This design was run with modified .lib files in place of the original ASAP7 PDK's. Gate delays, capacitances and power were changed (see the excerpt below), so these are not the results of the original ASAP7. The PDK's .lef, .gds and wire RC files are unchanged.

==> config.mk <==
export PLATFORM = asap7
export DESIGN_NAME = jk_seq_ctrl_flat
export DESIGN_NICKNAME = d
export VERILOG_FILES = /design/src/rtl/jk_seq_ctrl_if.sv /design/src/rtl/jk_seq_ctrl.sv /design/src/flat_wrapper.sv
export SDC_FILE = /design/constraint.sdc
export NUM_CORES = 1
export LEC_CHECK = 0
export ABC_AREA = 1
export BUFFER_PORTS_ARGS = -buffer_cell BUFx3_ASAP7_75t_R
export CAP_MARGIN = 20
export CORE_UTILIZATION = 40
export CORNER = WC
export DETAILED_ROUTE_END_ITERATION = 16
export PLACE_DENSITY = 0.73
export SETUP_SLACK_MARGIN = 30.0
export SLEW_MARGIN = 25
export SYNTH_ARGS = -nofsm -noshare
export SYNTH_HDL_FRONTEND = slang
export SYNTH_SLANG_ARGS = --single-unit
export WC_NLDM_LIB_FILES = /design/modified/asap7sc7p5t_AO_RVT_SS_nldm_211120.lib /design/modified/asap7sc7p5t_INVBUF_RVT_SS_nldm_220122.lib /design/modified/asap7sc7p5t_OA_RVT_SS_nldm_211120.lib /design/modified/asap7sc7p5t_SIMPLE_RVT_SS_nldm_211120.lib /design/modified/asap7sc7p5t_SEQ_RVT_SS_nldm_220123.lib
==> constraint.sdc <==
# times in ps, capacitances in fF
create_clock -name clk -period 495 [get_ports clk]
set_clock_uncertainty 5 [all_clocks]
set_input_delay 99 -clock clk [delete_from_list [all_inputs] [get_ports clk]]
set_output_delay 99 -clock clk [all_outputs]
set_load 0.5 [all_outputs]
==> src/rtl/jk_seq_ctrl_if.sv <==
// Command channel between the control logic and jk_seq_ctrl.
//   cmd_valid : command present (master -> slave)
//   cmd_ready : controller can accept a command (slave -> master)
//   cmd_op    : 0 NOP, 1 SET, 2 CLEAR, 3 TOGGLE, 4 COUNT_UP, 5 COUNT_DOWN, 6/7 reserved
//   cmd_mask  : bit select for SET/CLEAR/TOGGLE
//   cmd_len   : number of count steps for COUNT ops
interface jk_seq_ctrl_if #(
  parameter int unsigned WIDTH = 4,
  parameter int unsigned LEN_W = 8
);
  logic             cmd_valid;
  logic             cmd_ready;
  logic [2:0]       cmd_op;
  logic [WIDTH-1:0] cmd_mask;
  logic [LEN_W-1:0] cmd_len;

  modport master (
    output cmd_valid,
    output cmd_op,
    output cmd_mask,
    output cmd_len,
    input  cmd_ready
  );

  modport slave (
    input  cmd_valid,
    input  cmd_op,
    input  cmd_mask,
    input  cmd_len,
    output cmd_ready
  );
endinterface

==> src/rtl/jk_seq_ctrl.sv <==
// Command-driven sequencer for a bank of WIDTH JK flip-flops.
// Ports:
//   clk  : clock shared with the JK bank (rising edge)
//   rst  : synchronous active-high reset
//   cmd  : command channel (slave side of jk_seq_ctrl_if)
//   q    : Q feedback from the bank
//   j, k : J/K vectors to the bank (zero outside EXEC, bank holds)
//   busy : high in EXEC and DONE
//   done : one-cycle completion pulse (DONE state)
module jk_seq_ctrl #(
  parameter int unsigned WIDTH = 4,
  parameter int unsigned LEN_W = 8
) (
  input  logic             clk,
  input  logic             rst,
  jk_seq_ctrl_if.slave     cmd,
  input  logic [WIDTH-1:0] q,
  output logic [WIDTH-1:0] j,
  output logic [WIDTH-1:0] k,
  output logic             busy,
  output logic             done
);

  typedef enum logic [1:0] {StIdle, StExec, StDone} state_e;

  localparam logic [2:0] OpSet    = 3'd1;
  localparam logic [2:0] OpClear  = 3'd2;
  localparam logic [2:0] OpToggle = 3'd3;
  localparam logic [2:0] OpUp     = 3'd4;
  localparam logic [2:0] OpDown   = 3'd5;

  state_e           state_q, state_d;
  logic [2:0]       op_q, op_d;
  logic [WIDTH-1:0] mask_q, mask_d;
  logic [LEN_W-1:0] rem_q, rem_d;

  logic             is_count;
  logic [WIDTH-1:0] up_t, dn_t;
  logic             up_c, dn_c;

  always_ff @(posedge clk) begin
    if (rst) begin
      state_q <= StIdle;
      op_q    <= '0;
      mask_q  <= '0;
      rem_q   <= '0;
    end else begin
      state_q <= state_d;
      op_q    <= op_d;
      mask_q  <= mask_d;
      rem_q   <= rem_d;
    end
  end

  assign is_count = (op_q == OpUp) || (op_q == OpDown);

  always_comb begin
    state_d = state_q;
    op_d    = op_q;
    mask_d  = mask_q;
    rem_d   = rem_q;
    case (state_q)
      StIdle: begin
        if (cmd.cmd_valid) begin
          op_d   = cmd.cmd_op;
          mask_d = cmd.cmd_mask;
          rem_d  = cmd.cmd_len;
          case (cmd.cmd_op)
            OpSet, OpClear, OpToggle: state_d = StExec;
            // Zero-length counts have nothing to drive, so skip EXEC.
            OpUp, OpDown: state_d = (cmd.cmd_len != '0) ? StExec : StDone;
            default: state_d = StDone;
          endcase
        end
      end
      StExec: begin
        if (is_count) begin
          rem_d = rem_q - LEN_W'(1);
          if (rem_q == LEN_W'(1)) state_d = StDone;
        end else begin
          state_d = StDone;
        end
      end
      StDone:  state_d = StIdle;
      default: state_d = StIdle;
    endcase
  end

  // Ripple toggle-enables: bit i toggles when all lower bits are 1 (up) or 0 (down).
  always_comb begin
    up_t = '0;
    dn_t = '0;
    up_c = 1'b1;
    dn_c = 1'b1;
    for (int i = 0; i < int'(WIDTH); i++) begin
      up_t[i] = up_c;
      dn_t[i] = dn_c;
      up_c    = up_c & q[i];
      dn_c    = dn_c & ~q[i];
    end
  end

  always_comb begin
    j = '0;
    k = '0;
    if (state_q == StExec) begin
      case (op_q)
        OpSet:    j = mask_q;
        OpClear:  k = mask_q;
        OpToggle: begin j = mask_q; k = mask_q; end
        OpUp:     begin j = up_t;   k = up_t;   end
        OpDown:   begin j = dn_t;   k = dn_t;   end
        default:  begin j = '0;     k = '0;     end
      endcase
    end
  end

  assign cmd.cmd_ready = (state_q == StIdle);
  assign busy          = (state_q == StExec) || (state_q == StDone);
  assign done          = (state_q == StDone);

endmodule

==> src/flat_wrapper.sv <==
// flat-port wrapper written by rule: the top's interface ports become plain ports
module jk_seq_ctrl_flat 
#(
  parameter int unsigned WIDTH = 4,
  parameter int unsigned LEN_W = 8
)
  (clk, rst, q, j, k, busy, done, cmd_cmd_valid, cmd_cmd_op, cmd_cmd_mask, cmd_cmd_len, cmd_cmd_ready);
  jk_seq_ctrl_if #(.WIDTH(WIDTH), .LEN_W(LEN_W)) cmd_i ();
  input  logic clk;
  input  logic rst;
  input  logic [WIDTH-1:0] q;
  output logic [WIDTH-1:0] j;
  output logic [WIDTH-1:0] k;
  output logic busy;
  output logic done;
  input wire logic [$bits(cmd_i.cmd_valid)-1:0] cmd_cmd_valid;
  input wire logic [$bits(cmd_i.cmd_op)-1:0] cmd_cmd_op;
  input wire logic [$bits(cmd_i.cmd_mask)-1:0] cmd_cmd_mask;
  input wire logic [$bits(cmd_i.cmd_len)-1:0] cmd_cmd_len;
  output wire logic [$bits(cmd_i.cmd_ready)-1:0] cmd_cmd_ready;
  assign cmd_i.cmd_valid = cmd_cmd_valid;
  assign cmd_i.cmd_op = cmd_cmd_op;
  assign cmd_i.cmd_mask = cmd_cmd_mask;
  assign cmd_i.cmd_len = cmd_cmd_len;
  assign cmd_cmd_ready = cmd_i.cmd_ready;
  jk_seq_ctrl #(.WIDTH(WIDTH), .LEN_W(LEN_W)) u_core (.clk(clk), .rst(rst), .cmd(cmd_i), .q(q), .j(j), .k(k), .busy(busy), .done(done));
endmodule
==> asap7_excerpts/config.mk <==
# Some lines of asap7/config.mk
# A value set with ?= is a default, which the design's own settings replace.
export DONT_USE_CELLS          = *x1p*_ASAP7* *xp*_ASAP7*
export DONT_USE_CELLS          += SDF* ICG*
export IO_PLACER_H             ?= M4
export IO_PLACER_V             ?= M5
export MIN_ROUTING_LAYER       ?= M2
export MIN_CLK_ROUTING_LAYER   ?= M4
export MAX_ROUTING_LAYER       ?= M7
==> asap7_excerpts/tech.lef <==
# Some lines of asap7/lef/asap7_tech_1x_201209.lef
LAYER M2
  TYPE ROUTING ;
  DIRECTION HORIZONTAL ;
  WIDTH 0.018 ;
  PITCH 0.045 0.036 ;
END M2
LAYER M3
  TYPE ROUTING ;
  DIRECTION VERTICAL ;
  PITCH 0.036 ;
  WIDTH 0.018 ;
END M3
LAYER M4
  TYPE ROUTING ;
  DIRECTION HORIZONTAL ;
  PITCH 0.048 ;
  WIDTH 0.024 ;
END M4
LAYER M5
  TYPE ROUTING ;
  DIRECTION VERTICAL ;
  PITCH 0.048 ;
  WIDTH 0.024 ;
END M5
LAYER M6
  TYPE ROUTING ;
  DIRECTION HORIZONTAL ;
  PITCH 0.064 ;
  WIDTH 0.032 ;
END M6
LAYER M7
  TYPE ROUTING ;
  DIRECTION VERTICAL ;
  PITCH 0.064 ;
  WIDTH 0.032 ;
  TYPE ROUTING ;
  DIRECTION VERTICAL ;
END M7
# Some lines of asap7/lef/asap7sc7p5t_28_R_1x_220121a.lef
SITE asap7sc7p5t
  CLASS CORE ;
  SIZE 0.054 BY 0.270 ;
END asap7sc7p5t
==> asap7_excerpts/setRC.tcl <==
# Some lines of asap7/setRC.tcl
# kohm/um and fF/um, for estimates until the routed wires are extracted.
set_layer_rc -layer M2 -resistance 4.62311E-02 -capacitance 1.84542E-01
set_layer_rc -layer M3 -resistance 3.63251E-02 -capacitance 1.53955E-01
set_layer_rc -layer M4 -resistance 2.03083E-02 -capacitance 1.89434E-01
set_layer_rc -layer M5 -resistance 1.93005E-02 -capacitance 1.71593E-01
set_layer_rc -layer M6 -resistance 1.18619E-02 -capacitance 1.76146E-01
set_layer_rc -layer M7 -resistance 1.25311E-02 -capacitance 1.47030E-01
set_wire_rc -signal -resistance 3.23151E-02 -capacitance 1.73323E-01
set_wire_rc -clock -resistance 5.13971E-02 -capacitance 1.44549E-01
==> asap7_excerpts/modified/cells.lib <==
/* Modified .lib (not the original ASAP7 values) */
/* Excerpt of the modified library that the flow read. Cells: for some kinds of gate, the type with
   the most total area after synthesis of run 1. Some cells of the worst setup path after synthesis
   of run 1 are included. Some of that path's arcs have their delay table, with only the index
   points near the path's slews and loads. The other tables are samples, cut to their first index
   points. All files have the units and conditions of the first. Everything else is left out. */
/* /design/modified/asap7sc7p5t_AO_RVT_SS_nldm_211120.lib (modified) */
library (asap7sc7p5t_AO_RVT_SS_nldm_211120) {
  delay_model : table_lookup;
  capacitive_load_unit (1,ff);
  leakage_power_unit : "1pW";
  time_unit : "1ps";
  voltage_unit : "1V";
  input_threshold_pct_fall : 50;
  input_threshold_pct_rise : 50;
  nom_voltage : 0.63;
  output_threshold_pct_fall : 50;
  output_threshold_pct_rise : 50;
  slew_lower_threshold_pct_fall : 10;
  slew_lower_threshold_pct_rise : 10;
  slew_upper_threshold_pct_fall : 90;
  slew_upper_threshold_pct_rise : 90;
  lu_table_template (delay_template_7x7_x1) {
    variable_1 : input_net_transition;
    variable_2 : total_output_net_capacitance;
  }
  power_lut_template (power_template_7x7_x1) {
    variable_1 : input_transition_time;
    variable_2 : total_output_net_capacitance;
  }
  cell (AOI21x1_ASAP7_75t_R) {
    area : 0.11664;
    leakage_power () {
      value : 2007.73;
    }
    pin (Y) {
      direction : output;
      function : "(!A1 * !B) + (!A2 * !B)";
      max_capacitance : 23.04;
      timing () {
        related_pin : "A1";
        timing_sense : negative_unate;
        timing_type : combinational;
        cell_rise (delay_template_7x7_x1) {
          index_1 ("5, 10");
          index_2 ("0.36, 0.72");
          values ( \
            "18.9099, 22.7692", \
            "20.7764, 24.6639" \
          );
        }
      }
      internal_power () {
        related_pin : "B";
        when : "(!A1 * !A2)";
        rise_power (power_template_7x7_x1) {
          index_1 ("5, 10, 20");
          index_2 ("0.36, 0.72");
          values ( \
            "0.236769, 0.239669", \
            "0.232689, 0.234226", \
            "0.22798, 0.229493" \
          );
        }
      }
    }
    pin (A1) {
      direction : input;
      capacitance : 0.977977;
      rise_capacitance : 0.969769;
      fall_capacitance : 0.977977;
    }
    pin (A2) {
      direction : input;
      capacitance : 0.841084;
      rise_capacitance : 0.841084;
      fall_capacitance : 0.838948;
    }
    pin (B) {
      direction : input;
      capacitance : 1.01303;
      rise_capacitance : 1.01303;
      fall_capacitance : 1.01103;
    }
  }
}
/* /design/modified/asap7sc7p5t_INVBUF_RVT_SS_nldm_220122.lib (modified) */
library (asap7sc7p5t_INVBUF_RVT_SS_nldm_211120) {
  lu_table_template (delay_template_7x7_x1) {
    variable_1 : input_net_transition;
    variable_2 : total_output_net_capacitance;
  }
  cell (BUFx2_ASAP7_75t_R) {
    area : 0.0729;
    leakage_power () {
      value : 1999.05;
    }
    pin (Y) {
      direction : output;
      function : "A";
      max_capacitance : 92.16;
    }
    pin (A) {
      direction : input;
      capacitance : 0.66858;
      rise_capacitance : 0.66858;
      fall_capacitance : 0.668415;
    }
  }
  cell (BUFx6f_ASAP7_75t_R) {
    area : 0.1458;
    pin (Y) {
      direction : output;
      function : "A";
      max_capacitance : 184.32;
      timing () {
        related_pin : "A";
        timing_sense : positive_unate;
        timing_type : combinational;
        cell_rise (delay_template_7x7_x1) {
          index_1 ("40, 80, 160");
          index_2 ("5.76, 11.52");
          values ( \
            "49.5198, 58.7128", \
            "62.4104, 71.734", \
            "80.6458, 90.252" \
          );
        }
      }
    }
    pin (A) {
      direction : input;
      capacitance : 1.4774;
      rise_capacitance : 1.4774;
      fall_capacitance : 1.47579;
    }
  }
  cell (INVx1_ASAP7_75t_R) {
    area : 0.04374;
    leakage_power () {
      value : 707.158;
    }
    pin (Y) {
      direction : output;
      function : "!A";
      max_capacitance : 46.08;
    }
    pin (A) {
      direction : input;
      capacitance : 0.561403;
      rise_capacitance : 0.561403;
      fall_capacitance : 0.560769;
    }
  }
  cell (INVx2_ASAP7_75t_R) {
    area : 0.05832;
    pin (Y) {
      direction : output;
      function : "!A";
      max_capacitance : 92.16;
      timing () {
        related_pin : "A";
        timing_sense : negative_unate;
        timing_type : combinational;
        cell_fall (delay_template_7x7_x1) {
          index_1 ("20, 40, 80");
          index_2 ("1.44, 2.88");
          values ( \
            "14.5694, 19.3153", \
            "19.6504, 26.2575", \
            "26.5266, 35.9155" \
          );
        }
      }
    }
    pin (A) {
      direction : input;
      capacitance : 1.07608;
      rise_capacitance : 1.07608;
      fall_capacitance : 1.07442;
    }
  }
  cell (INVx8_ASAP7_75t_R) {
    area : 0.1458;
    pin (Y) {
      direction : output;
      function : "!A";
      max_capacitance : 368.64;
      timing () {
        related_pin : "A";
        timing_sense : negative_unate;
        timing_type : combinational;
        cell_rise (delay_template_7x7_x1) {
          index_1 ("40, 80");
          index_2 ("5.76, 11.52, 23.04");
          values ( \
            "22.3601, 30.2842, 42.1773", \
            "29.4207, 40.4849, 56.9336" \
          );
        }
      }
    }
    pin (A) {
      direction : input;
      capacitance : 4.14567;
      rise_capacitance : 4.14555;
      fall_capacitance : 4.14567;
    }
  }
}
/* /design/modified/asap7sc7p5t_OA_RVT_SS_nldm_211120.lib (modified) */
library (asap7sc7p5t_OA_RVT_SS_nldm_211120) {
  lu_table_template (delay_template_7x7_x1) {
    variable_1 : input_net_transition;
    variable_2 : total_output_net_capacitance;
  }
  cell (OA21x2_ASAP7_75t_R) {
    area : 0.10206;
    leakage_power () {
      value : 1622.19;
    }
    pin (Y) {
      direction : output;
      function : "(A1 * B) + (A2 * B)";
      max_capacitance : 92.16;
      timing () {
        related_pin : "A1";
        timing_sense : positive_unate;
        timing_type : combinational;
        cell_rise (delay_template_7x7_x1) {
          index_1 ("20, 40, 80");
          index_2 ("1.44, 2.88, 5.76");
          values ( \
            "68.2506, 79.4686, 99.1365", \
            "80.9409, 92.1195, 111.637", \
            "101.103, 112.498, 132.327" \
          );
        }
      }
    }
    pin (A1) {
      direction : input;
      capacitance : 0.502745;
      rise_capacitance : 0.498164;
      fall_capacitance : 0.502745;
    }
    pin (A2) {
      direction : input;
      capacitance : 0.532066;
      rise_capacitance : 0.532066;
      fall_capacitance : 0.531302;
    }
    pin (B) {
      direction : input;
      capacitance : 0.520976;
      rise_capacitance : 0.520976;
      fall_capacitance : 0.515036;
    }
  }
}
/* /design/modified/asap7sc7p5t_SIMPLE_RVT_SS_nldm_211120.lib (modified) */
library (asap7sc7p5t_SIMPLE_RVT_SS_nldm_211120) {
  lu_table_template (delay_template_7x7_x1) {
    variable_1 : input_net_transition;
    variable_2 : total_output_net_capacitance;
  }
  power_lut_template (power_template_7x7_x1) {
    variable_1 : input_transition_time;
    variable_2 : total_output_net_capacitance;
  }
  cell (AND3x1_ASAP7_75t_R) {
    area : 0.08748;
    leakage_power () {
      value : 1824.44;
    }
    pin (Y) {
      direction : output;
      function : "(A * B * C)";
      max_capacitance : 46.08;
      timing () {
        related_pin : "B";
        timing_sense : positive_unate;
        timing_type : combinational;
        cell_rise (delay_template_7x7_x1) {
          index_1 ("80, 160");
          index_2 ("0.72, 1.44, 2.88");
          values ( \
            "70.6069, 79.254, 94.1285", \
            "86.7986, 95.7573, 110.89" \
          );
        }
      }
    }
    pin (A) {
      direction : input;
      capacitance : 0.663888;
      rise_capacitance : 0.661926;
      fall_capacitance : 0.663888;
    }
    pin (B) {
      direction : input;
      capacitance : 0.618471;
      rise_capacitance : 0.618471;
      fall_capacitance : 0.607401;
    }
    pin (C) {
      direction : input;
      capacitance : 0.617515;
      rise_capacitance : 0.617515;
      fall_capacitance : 0.604305;
    }
  }
  cell (NOR2x1_ASAP7_75t_R) {
    area : 0.08748;
    leakage_power () {
      value : 906.195;
    }
    pin (Y) {
      direction : output;
      function : "(!A * !B)";
      max_capacitance : 46.08;
      internal_power () {
        related_pin : "B";
        rise_power (power_template_7x7_x1) {
          index_1 ("5, 10, 20");
          index_2 ("0.72, 1.44, 2.88");
          values ( \
            "0.161157, 0.163502, 0.16479", \
            "0.156836, 0.159649, 0.162003", \
            "0.15335, 0.155639, 0.159152" \
          );
        }
      }
    }
    pin (A) {
      direction : input;
      capacitance : 0.930803;
      rise_capacitance : 0.903961;
      fall_capacitance : 0.930803;
    }
    pin (B) {
      direction : input;
      capacitance : 0.946097;
      rise_capacitance : 0.946097;
      fall_capacitance : 0.944392;
    }
  }
  cell (NOR2x2_ASAP7_75t_R) {
    area : 0.1458;
    pin (Y) {
      direction : output;
      function : "(!A * !B)";
      max_capacitance : 92.16;
      timing () {
        related_pin : "B";
        timing_sense : negative_unate;
        timing_type : combinational;
        cell_rise (delay_template_7x7_x1) {
          index_1 ("10, 20, 40");
          index_2 ("1.44, 2.88");
          values ( \
            "15.7019, 21.1867", \
            "19.013, 24.4875", \
            "23.6467, 30.8676" \
          );
        }
      }
    }
    pin (A) {
      direction : input;
      capacitance : 1.79203;
      rise_capacitance : 1.74095;
      fall_capacitance : 1.79203;
    }
    pin (B) {
      direction : input;
      capacitance : 1.90795;
      rise_capacitance : 1.90795;
      fall_capacitance : 1.90545;
    }
  }
  cell (OR2x2_ASAP7_75t_R) {
    area : 0.08748;
    leakage_power () {
      value : 1537.39;
    }
    pin (Y) {
      direction : output;
      function : "(A) + (B)";
      max_capacitance : 92.16;
      timing () {
        related_pin : "A";
        timing_sense : positive_unate;
        timing_type : combinational;
        cell_rise (delay_template_7x7_x1) {
          index_1 ("5, 10");
          index_2 ("1.44, 2.88, 5.76");
          values ( \
            "37.9017, 45.6113, 59.5649", \
            "40.6377, 48.34, 62.3376" \
          );
        }
      }
    }
    pin (A) {
      direction : input;
      capacitance : 0.529798;
      rise_capacitance : 0.5204;
      fall_capacitance : 0.529798;
    }
    pin (B) {
      direction : input;
      capacitance : 0.54524;
      rise_capacitance : 0.54524;
      fall_capacitance : 0.544113;
    }
  }
  cell (XOR2x2_ASAP7_75t_R) {
    area : 0.16038;
    leakage_power () {
      value : 3258.61;
    }
    pin (Y) {
      direction : output;
      function : "(A * !B) + (!A * B)";
      max_capacitance : 92.16;
      timing () {
        related_pin : "A";
        timing_sense : positive_unate;
        timing_type : combinational;
        when : "!B";
        cell_rise (delay_template_7x7_x1) {
          index_1 ("5, 10, 20");
          index_2 ("1.44, 2.88, 5.76");
          values ( \
            "33.3685, 39.5361, 50.163", \
            "34.8399, 40.9943, 51.6136", \
            "37.3745, 43.5287, 54.1309" \
          );
        }
      }
    }
    pin (A) {
      direction : input;
      capacitance : 0.771002;
      rise_capacitance : 0.712991;
      fall_capacitance : 0.771002;
    }
    pin (B) {
      direction : input;
      capacitance : 0.820052;
      rise_capacitance : 0.820052;
      fall_capacitance : 0.812768;
    }
  }
}
/* /design/modified/asap7sc7p5t_SEQ_RVT_SS_nldm_220123.lib (modified) */
library (asap7sc7p5t_SEQ_RVT_SS_nldm_220123) {
  lu_table_template (delay_template_7x7) {
    variable_1 : input_net_transition;
    variable_2 : total_output_net_capacitance;
  }
  power_lut_template (passive_power_template_7x1) {
    variable_1 : input_transition_time;
  }
  cell (DFFHQNx1_ASAP7_75t_R) {
    area : 0.2916;
    leakage_power () {
      value : 2172.29;
    }
    pin (QN) {
      direction : output;
      function : "IQN";
      max_capacitance : 46.08;
      timing () {
        related_pin : "CLK";
        timing_sense : non_unate;
        timing_type : rising_edge;
        cell_rise (delay_template_7x7) {
          index_1 ("5, 10, 20");
          index_2 ("2.88, 5.76, 11.52");
          values ( \
            "109.528, 135.494, 182.233", \
            "111.751, 137.713, 184.456", \
            "116.266, 142.238, 188.971" \
          );
        }
      }
    }
    pin (CLK) {
      direction : input;
      capacitance : 0.5181;
      rise_capacitance : 0.518018;
      fall_capacitance : 0.5181;
      internal_power () {
        when : "(!D * !QN)";
        fall_power (passive_power_template_7x1) {
          index_1 ("5, 10, 20");
          values ( \
            "0.401659, 0.399787, 0.396141" \
          );
        }
      }
    }
    pin (D) {
      direction : input;
      capacitance : 0.608682;
      rise_capacitance : 0.608682;
      fall_capacitance : 0.601642;
    }
    ff (IQN,IQNN) {
      clocked_on : "CLK";
      next_state : "!D";
    }
  }
}
(results with the modified .lib)
# The excerpt's cells in the synthesized netlist of run 1
# synth_cell_usage
cell	n	area_um2
DFFHQNx1	17	4.957
NOR2x1	53	4.636
AOI21x1	17	1.983
OA21x2	15	1.531
INVx1	33	1.443
NOR2x2	7	1.021
XOR2x2	4	0.642
AND3x1	7	0.612
INVx2	5	0.292
BUFx2	2	0.146
BUFx6f	1	0.146
INVx8	1	0.146
OR2x2	1	0.087
other types (9)	21	2.829
total	184	20.470

# Worst setup path after synthesis of run 1, arc by arc
# No wires, ideal clock.
# synth_launch
path_type	register to register
launch_clock_arrival_ps	0.0
# synth_arcs
cell	arc	edge_in_out	in_slew_ps	fanout	output_load_fF	arc_delay_ps	out_arrival_ps
DFFHQNx1	CLK to QN	rise to rise	0.0	3	3.63	114.1	114.1
AND3x1	B to Y	rise to rise	84.6	1	1.48	80.6	194.6
BUFx6f	A to Y	rise to rise	45.5	7	6.52	52.5	247.2
NOR2x2	A to Y	rise to fall	30.6	9	11.81	53.6	300.7
INVx8	A to Y	fall to rise	77.2	8	5.92	29.2	330.0
OA21x2	A1 to Y	rise to rise	36.0	1	1.08	75.6	405.5
INVx2	A to Y	rise to fall	33.5	1	1.91	19.9	425.5
NOR2x2	B to Y	fall to rise	20.2	1	0.61	15.9	441.3
# synth_path_end
arrival_time_ps	441.3
required_time_ps	453.1
path_slack_ps	11.8

(results with the modified .lib)
==> results of run 1 <==
## flip-flops by register name, indices dropped and copies added (netlist names)
register        count
u_core.rem_q        8
u_core.mask_q       4
u_core.op_q         3
u_core.state_q      2
## cell families (layout without fill, tap and decap cells)
family | count (synthesis) | count (layout)
compound gates | 39 | 39
xor+xnor | 4 | 4
buf+inv | 45 | 100
flops | 17 | 17
simple gates | 79 | 79
## cells in the final DEF, fill, tap and decap left out, types with 2 or more instances in the layout
master,count
AND2x2,4
AND4x1,2
OA21x2,15
AOI211x1,5
AND3x1,6
INVx4,2
AOI21x1,17
INVx1,31
BUFx2,13
INVx2,6
BUFx3,39
NOR3x1,5
INVx5,2
XOR2x2,4
NOR2x1,46
INVx8,2
NOR2x2,14
BUFx6f,5
DFFHQNx1,17
## final cells by class
type,instances,area (sq um)
Clock buffer,3,0.219
Timing Repair inverter,1,0.102
Clock inverter,1,0.0437
Fill cell,267,22.1
Tap cell,52,1.52
Sequential cell,17,4.96
Inverter,41,2.23
Multi-Input combinational cell,122,13.6
Timing Repair Buffer,54,4.87
## through the flow
step                util, %  instances
floorplan                 -        184
global placement       50.9        276
detailed placement     50.9        276
CTS                    53.2        287
global route           55.4        291
finish                 55.4        291
## worst max-delay path, cell delays in order, from the launching register on
cell      delay [ps]
DFFHQNx1         122
INVx2             29
NOR2x2            29
AND4x1            86
NOR2x1            30
NOR2x1            34
NOR2x1            30
NOR2x1            22
BUFx3             38
## worst max path at each step
| stage | endpoint | cells after the start | slack (ps) | from |
|---|---|---|---|---|
| after CTS | j[3] | 8 | -129 | u_core.op_q[1] |
| final | k[3] | 8 | -127 | u_core.op_q[1] |
| after global placement | j[3] | 8 | -13 | u_core.op_q[1] |
| after floorplan | u_core.rem_q[2] | 7 | 18 | u_core.state_q[1] |
| after global routing | k[3] | 8 | -153 | u_core.op_q[1] |
| after detailed placement | j[3] | 8 | -23 | u_core.op_q[1] |
## what timing repair did
action	in CTS	in global routing
pin swaps	5	9
cloned	0	1
setup buffers	7	3
endpoints found under the setup margin	24	27
resized for setup	14	23
## metal layers
metal  up-vias  GRT usage, %
M7           -             0
M2         749          12.2
M1         677             -
M5           0          2.60
M4          26          1.63
M6           0             0
M3          55          10.6
## power by group
part	switching [W]	internal [W]	total, W
registers	0.00000298	0.0000321	0.0000351
logic	0.0000233	0.0000238	0.0000475
clock network	0.0000114	0.00000517	0.0000165
==> reports/summary.txt, run 1 <==
=================================================================================================
Outcome                                                                              finished, violations left
Violated checks                                                                      negative setup slack
Clock transition at the registers of the reported paths                                     67 ps
Post-detailed-route via-to-cell ratio                                                        5.18
Worst-margin pin slew                                                                      104 ps
Register bit total from synthesis                                                              17
Detail Route M4 WL                                                                     21 microns
DRT antenna net count                                                                           0
Post-synthesis area per instance                                                      0.111 sq um
Clock insertion delay at the later pin of the skew report                                   99 ps
Total I/O pin count                                                                            33
CTS buffer count                                                                                3
Endpoint required time on the critical path                                                391 ps
Post-synthesis compound-gate area fraction                                                  23.0%
Starting density of the core                                                                41.2%
Iteration count of the initial detailed-routing pass                                            2
Clock root buffer                                                                           BUFx2
Cell with the most instances after synthesis                                               NOR2x1
Final-stage net count                                                                         262
Hold_ws                                                                                   31.8 ps
Parity-gate share of the synthesized area counting xor and xnor cells                       3.13%
Post-layout instance area                                                              27.5 sq um
Type of element capturing the critical path                                           output port
Total power per unit cell area                                                       3600 nW/um^2
H-tree lvl count                                                                                1
Diode insertion count for antenna repair                                                        0
Worst Hold Path Cells                                                                           2
Total routing usage reported by global routing                                              5.55%
Global-route wire length before repair                                                603 microns
Crit-path max FO                                                                                4
Yosys synthesis warning count                                                                   1
Register-to-Register Setup Slack                                                           -36 ps
Fraction of layout instances using a drive strength above 1                                 45.6%
Number of distinct library cell variants in the gate-level netlist after synthesis             22
Worst flop-to-flop path startpoint                                                   u_core.state_q[0]
Worst IR drop on VDD                                                                     0.996 mV
Unrepaired setup endpoints after global routing                                              true
Hold bufs inserted after CTS                                                                    0
End of the worst hold path                                                           u_core.state_q[0]
Clock tree from TritonCTS                                                                    done
Seq/Total Area, Yosys                                                                       24.2%
Final number of hold-violating endpoints                                                        0
Number of input and output port buffers inserted                                               31
Fraction of synthesized cell area taken by the top area cell type                           24.2%
Post-synthesis share of cell area spent on and, or, nand and nor gates                      37.7%
Setup TNS after final layout                                                             -1184 ps
Minimum clock period after layout                                                          622 ps
Dominant combinational cell family by area after synthesis                           simple AND/OR/NAND/NOR gates
Most area-consuming cells after synthesis                                            DFFHQNx1 24%, NOR2x1 23%, AOI21x1 9.7%
Number of max-capacitance violations reported                                                   0
Synthesized instance count                                                                    184
Number of sinks driven by the clock tree                                                       17
Avg WL per Cell                                                                      1.26 microns
Height of the die                                                                    9.15 microns
Path depth of the worst reg2reg path                                                            9
Post-placement worst setup slack                                                         -23.1 ps
Highest Clock Rate                                                                       1610 MHz
Crit share post-route                                                                        126%
Async set-reset flop share out of synthesis                                                    0%
Final number of max-transition violations                                                       0
Via count of the first global-routing pass                                                   1469
Number of setup violations in the final report                                                 21
Post-detailed-placement cell area                                                      25.3 sq um
PnR worst setup slack                                                                     -127 ps
Critical Path AT                                                                           518 ps
HP Class                                                                             input pin to flop
Area growth from synthesis to layout                                                        34.5%
Synth Flop Type                                                                          DFFHQNx1
Sum of overflow across all layers after global routing                                          0
Std-Cell Core Area                                                                     49.7 sq um
Uppermost layer routed                                                                         M5
Via count                                                                                    1507
Routed M2 length                                                                      146 microns
Worst max-slew margin expressed relative to the limit                                       67.6%
Die Outline Area                                                                       83.8 sq um
Placement Rows                                                                                 26
Largest buffer count on any clock path                                                          2
Floorplan die width                                                                  9.15 microns
Final routed wirelength across all metal layers                                       367 microns
Critical setup path kind                                                             flop to output port
LEAKAGE                                                                                    309 nW
M3 routed wirelength                                                                  179 microns
Kind of start point of the critical path                                                     flop
GPL Wtd Cong                                                                                0.493
Syn_nets                                                                                      206
Cell taking the most area after synthesis                                                DFFHQNx1
Synthesized cell area                                                                  20.5 sq um
Reg-to-Reg End                                                                       u_core.rem_q[4]
Post-synth top cells                                                                 53 x NOR2x1, 33 x INVx1, 17 x AOI21x1, 17 x DFFHQNx1, 15 x OA21x2
1st-iter DRT viols                                                                             17
Start point of the worst hold path                                                            rst
Post-layout total power                                                               0.0000991 W
Hpwl dp                                                                               293 microns
DRC                                                                                             0
Maximum number of pins on one net before global-route repair                                   13
Adder-cell share of the synthesized area                                                       0%
=================================================================================================
(Power assumes the default switching activity.)
==> run 2: changes to the inputs <==
--- a/config.mk
+++ b/config.mk
@@ -11,7 +11,7 @@
 export CORE_UTILIZATION = 40
 export CORNER = WC
 export DETAILED_ROUTE_END_ITERATION = 16
-export PLACE_DENSITY = 0.73
+export PLACE_DENSITY = 0.71
 export SETUP_SLACK_MARGIN = 30.0
 export SLEW_MARGIN = 25
 export SYNTH_ARGS = -nofsm -noshare
==> constraint.sdc (replaced) <==
# times in ps, capacitances in fF
create_clock -name clk -period 805 [get_ports clk]
set_clock_uncertainty 5 [all_clocks]
set_input_delay 40.25 -clock clk [delete_from_list [all_inputs] [get_ports clk]]
set_output_delay 40.25 -clock clk [all_outputs]
set_load 0.5 [all_outputs]
(results with the modified .lib)
==> run 2 against run 1 <==
  * The run now ends clean
  * Critical endpoint is now k[0]
  * Critical path depth unchanged
  * Sequential power down 38%
  * Critical path type unchanged
  * Register-to-register slack better by 230 ps
  * Final cell count down 4.8%
  * Global-route usage down 0.44 points
  * Via count down 4.0%
==> reports/summary.txt, run 2 (synthesized netlist as in run 1, its figures left out) <==
========================================================================================
Worst max-slew margin expressed relative to the limit                              48.8%
Diode insertion count for antenna repair                                               0
Buffer count from post-CTS setup fixing                                                0
Flip-flop count of the largest register after layout                                   8
Share of power burned in the clock network                                         20.0%
Via count of the first global-routing pass                                          1442
Inst Count DP                                                                        263
Worst IR drop on VDD                                                            0.565 mV
Setup TNS after final layout                                                        0 ps
WP buf/inv                                                                             5
Total power per unit cell area                                              2280 nW/um^2
Critical Path AT                                                                  636 ps
Post-layout instance area                                                     25.4 sq um
Post-detailed-placement cell area                                             24.3 sq um
Slowest library cell on the worst path                                          DFFHQNx1
Floorplan die width                                                         9.15 microns
Kind of start point of the critical path                                            flop
Non-filler instance count after layout                                               277
Worst flop-to-flop path startpoint                                          u_core.state_q[1]
Height of the die                                                           9.15 microns
M3 Use GR                                                                          9.68%
Minimum clock period after layout                                                 681 ps
# resized after CTS                                                                    0
Clock tree from TritonCTS                                                           done
Unrepaired setup endpoints after global routing                                    false
CTS buffer count                                                                       3
Clock insertion delay at the later pin of the skew report                         104 ps
M2 layer usage reported by global route                                            10.9%
Number of setup violations in the final report                                         0
Sequential share of power                                                          37.4%
Starting density of the core                                                       41.2%
Outcome                                                                        completed
Critical Path, Cell by Cell                                                 INVx4 > NOR2x2 > INVx5 > NOR2x2 > INVx1 > OA21x2 > INVx1 > BUFx3
Core Util, Final                                                                   51.1%
Final number of hold-violating endpoints                                               0
Endpoint required time on the critical path                                       760 ps
Net Sw Power                                                                 0.0000223 W
Leading cell types in the layout, fill and taps excluded                    53 x NOR2x1, 33 x INVx1, 31 x BUFx3, 17 x AOI21x1, 17 x DFFHQNx1
GPL Wtd Cong                                                                       0.485
Gate power share                                                                   42.6%
Clock root buffer                                                                  BUFx2
Top Registers                                                               u_core.rem_q: 8 flops, u_core.mask_q: 4 flops, u_core.op_q: 3 flops
Maximum number of pins on one net before global-route repair                          16
Highest Clock Rate                                                              1470 MHz
Critical setup path kind                                                    flop to output port
Start point of the worst hold path                                          cmd_cmd_valid
M4 capacity usage during global routing                                            1.68%
Total I/O pin count                                                                   33
Final number of max-transition violations                                              0
Global-route wire length before repair                                       570 microns
Type of element capturing the critical path                                  output port
Worst-margin pin slew                                                             164 ps
LEAKAGE                                                                           262 nW
Sum of overflow across all layers after global routing                                 0
Post-layout total power                                                      0.0000578 W
Area growth from synthesis to layout                                               23.9%
Fraction of layout instances using a drive strength above 1                        37.8%
Number of max-capacitance violations reported                                          0
Via count                                                                           1446
Final-stage net count                                                                248
Most flop-heavy register                                                    u_core.rem_q
Fraction of power spent switching nets                                             38.6%
Final routed wirelength across all metal layers                              334 microns
Total routing usage reported by global routing                                     5.11%
Post-detailed-route via-to-cell ratio                                               5.22
Number of input and output port buffers inserted                                      31
Cell internal pwr                                                            0.0000353 W
Number of sinks driven by the clock tree                                              17
Clock transition at the registers of the reported paths                            83 ps
Hpwl dp                                                                      274 microns
Hold bufs inserted after CTS                                                          10
Avg WL per Cell                                                             1.21 microns
1st-iter DRT viols                                                                    16
Placement Rows                                                                        26
Most frequent standard cell in the layout excluding fill and tap cells            NOR2x1
DRT antenna net count                                                                  0
Crit-path max FO                                                                      15
Category of cells accounting for the largest share of critical-path delay   buffers and inverters
Crit share post-route                                                              84.7%
HP Class                                                                    input pin to flop
Critical path's largest stage delay                                               148 ps
DRC                                                                                    0
Most utilized layer in the global route result                                        M2
Beginning of the critical path                                              u_core.state_q[1]
Largest buffer count on any clock path                                                 2
Iteration count of the initial detailed-routing pass                                   2
H-tree lvl count                                                                       1
Std-Cell Core Area                                                            49.7 sq um
Die Outline Area                                                              83.8 sq um
========================================================================================
[run 2: cell types whose count changed in the layout (fill, tap and decap cells not counted)]
cell	before	now
AND3x1	6	7
AND3x4	1	0
BUFx3	39	31
BUFx6f	5	0
INVx1	31	33
INVx2	6	5
INVx4	2	1
INVx8	2	1
NOR2x1	46	53
NOR2x2	14	7
[run 2: power groups by stage]
stage	Sequential (W)	Combinational (W)	Clock (W)
3_3_place_gp	0.0000223	0.0000239	0
3_5_place_dp	0.0000223	0.0000240	0
2_1_floorplan	0.0000221	0.0000200	0
5_1_grt	0.0000218	0.0000259	0.0000123
6_report	0.0000216	0.0000246	0.0000116
4_1_cts	0.0000217	0.0000248	0.0000118
[run 2: metrics by stage]
stage                     setup slack [ps]  hold slack [ps]
after detailed placement               219              101
after floorplan                        322             60.5
after CTS                              118             4.73
after global routing                  92.5            0.173
after global placement                 221              102
final                                  124             6.12
[run 2: per-layer routing]
layer  wire length, microns  share of wire, %  up-vias
M1                        -                 -      649
M2                      141                42      729
M3                      155                46       43
M4                       14               4.2       25
M5                       23               6.9        0
M6                        0                 0        0
M7                        0                 0        -
[run 2: area by class of cell]
cell class / count / area (sq um)
timing repair buffer: 41 / 3.44
sequential: 17 / 4.96
clock inverter: 1 / 0.102
clock buffer: 3 / 0.219
fill: 278 / 24.3
multi-input combinational: 122 / 13.1
inverter: 41 / 2.07
tap: 52 / 1.52
[run 2: worst paths after layout]
kind	to	slack (ps)	cells after the start
max reg2reg	u_core.rem_q[2]	197	9
min	u_core.state_q[1]	6	4
max	k[0]	124	8
min reg2reg	u_core.rem_q[7]	133	3
[run 2: worst min-delay path, cell delays in order]
cell and delay [ps]:
BUFx2 32, BUFx3 38, AOI21x1 27, NOR2x1 23
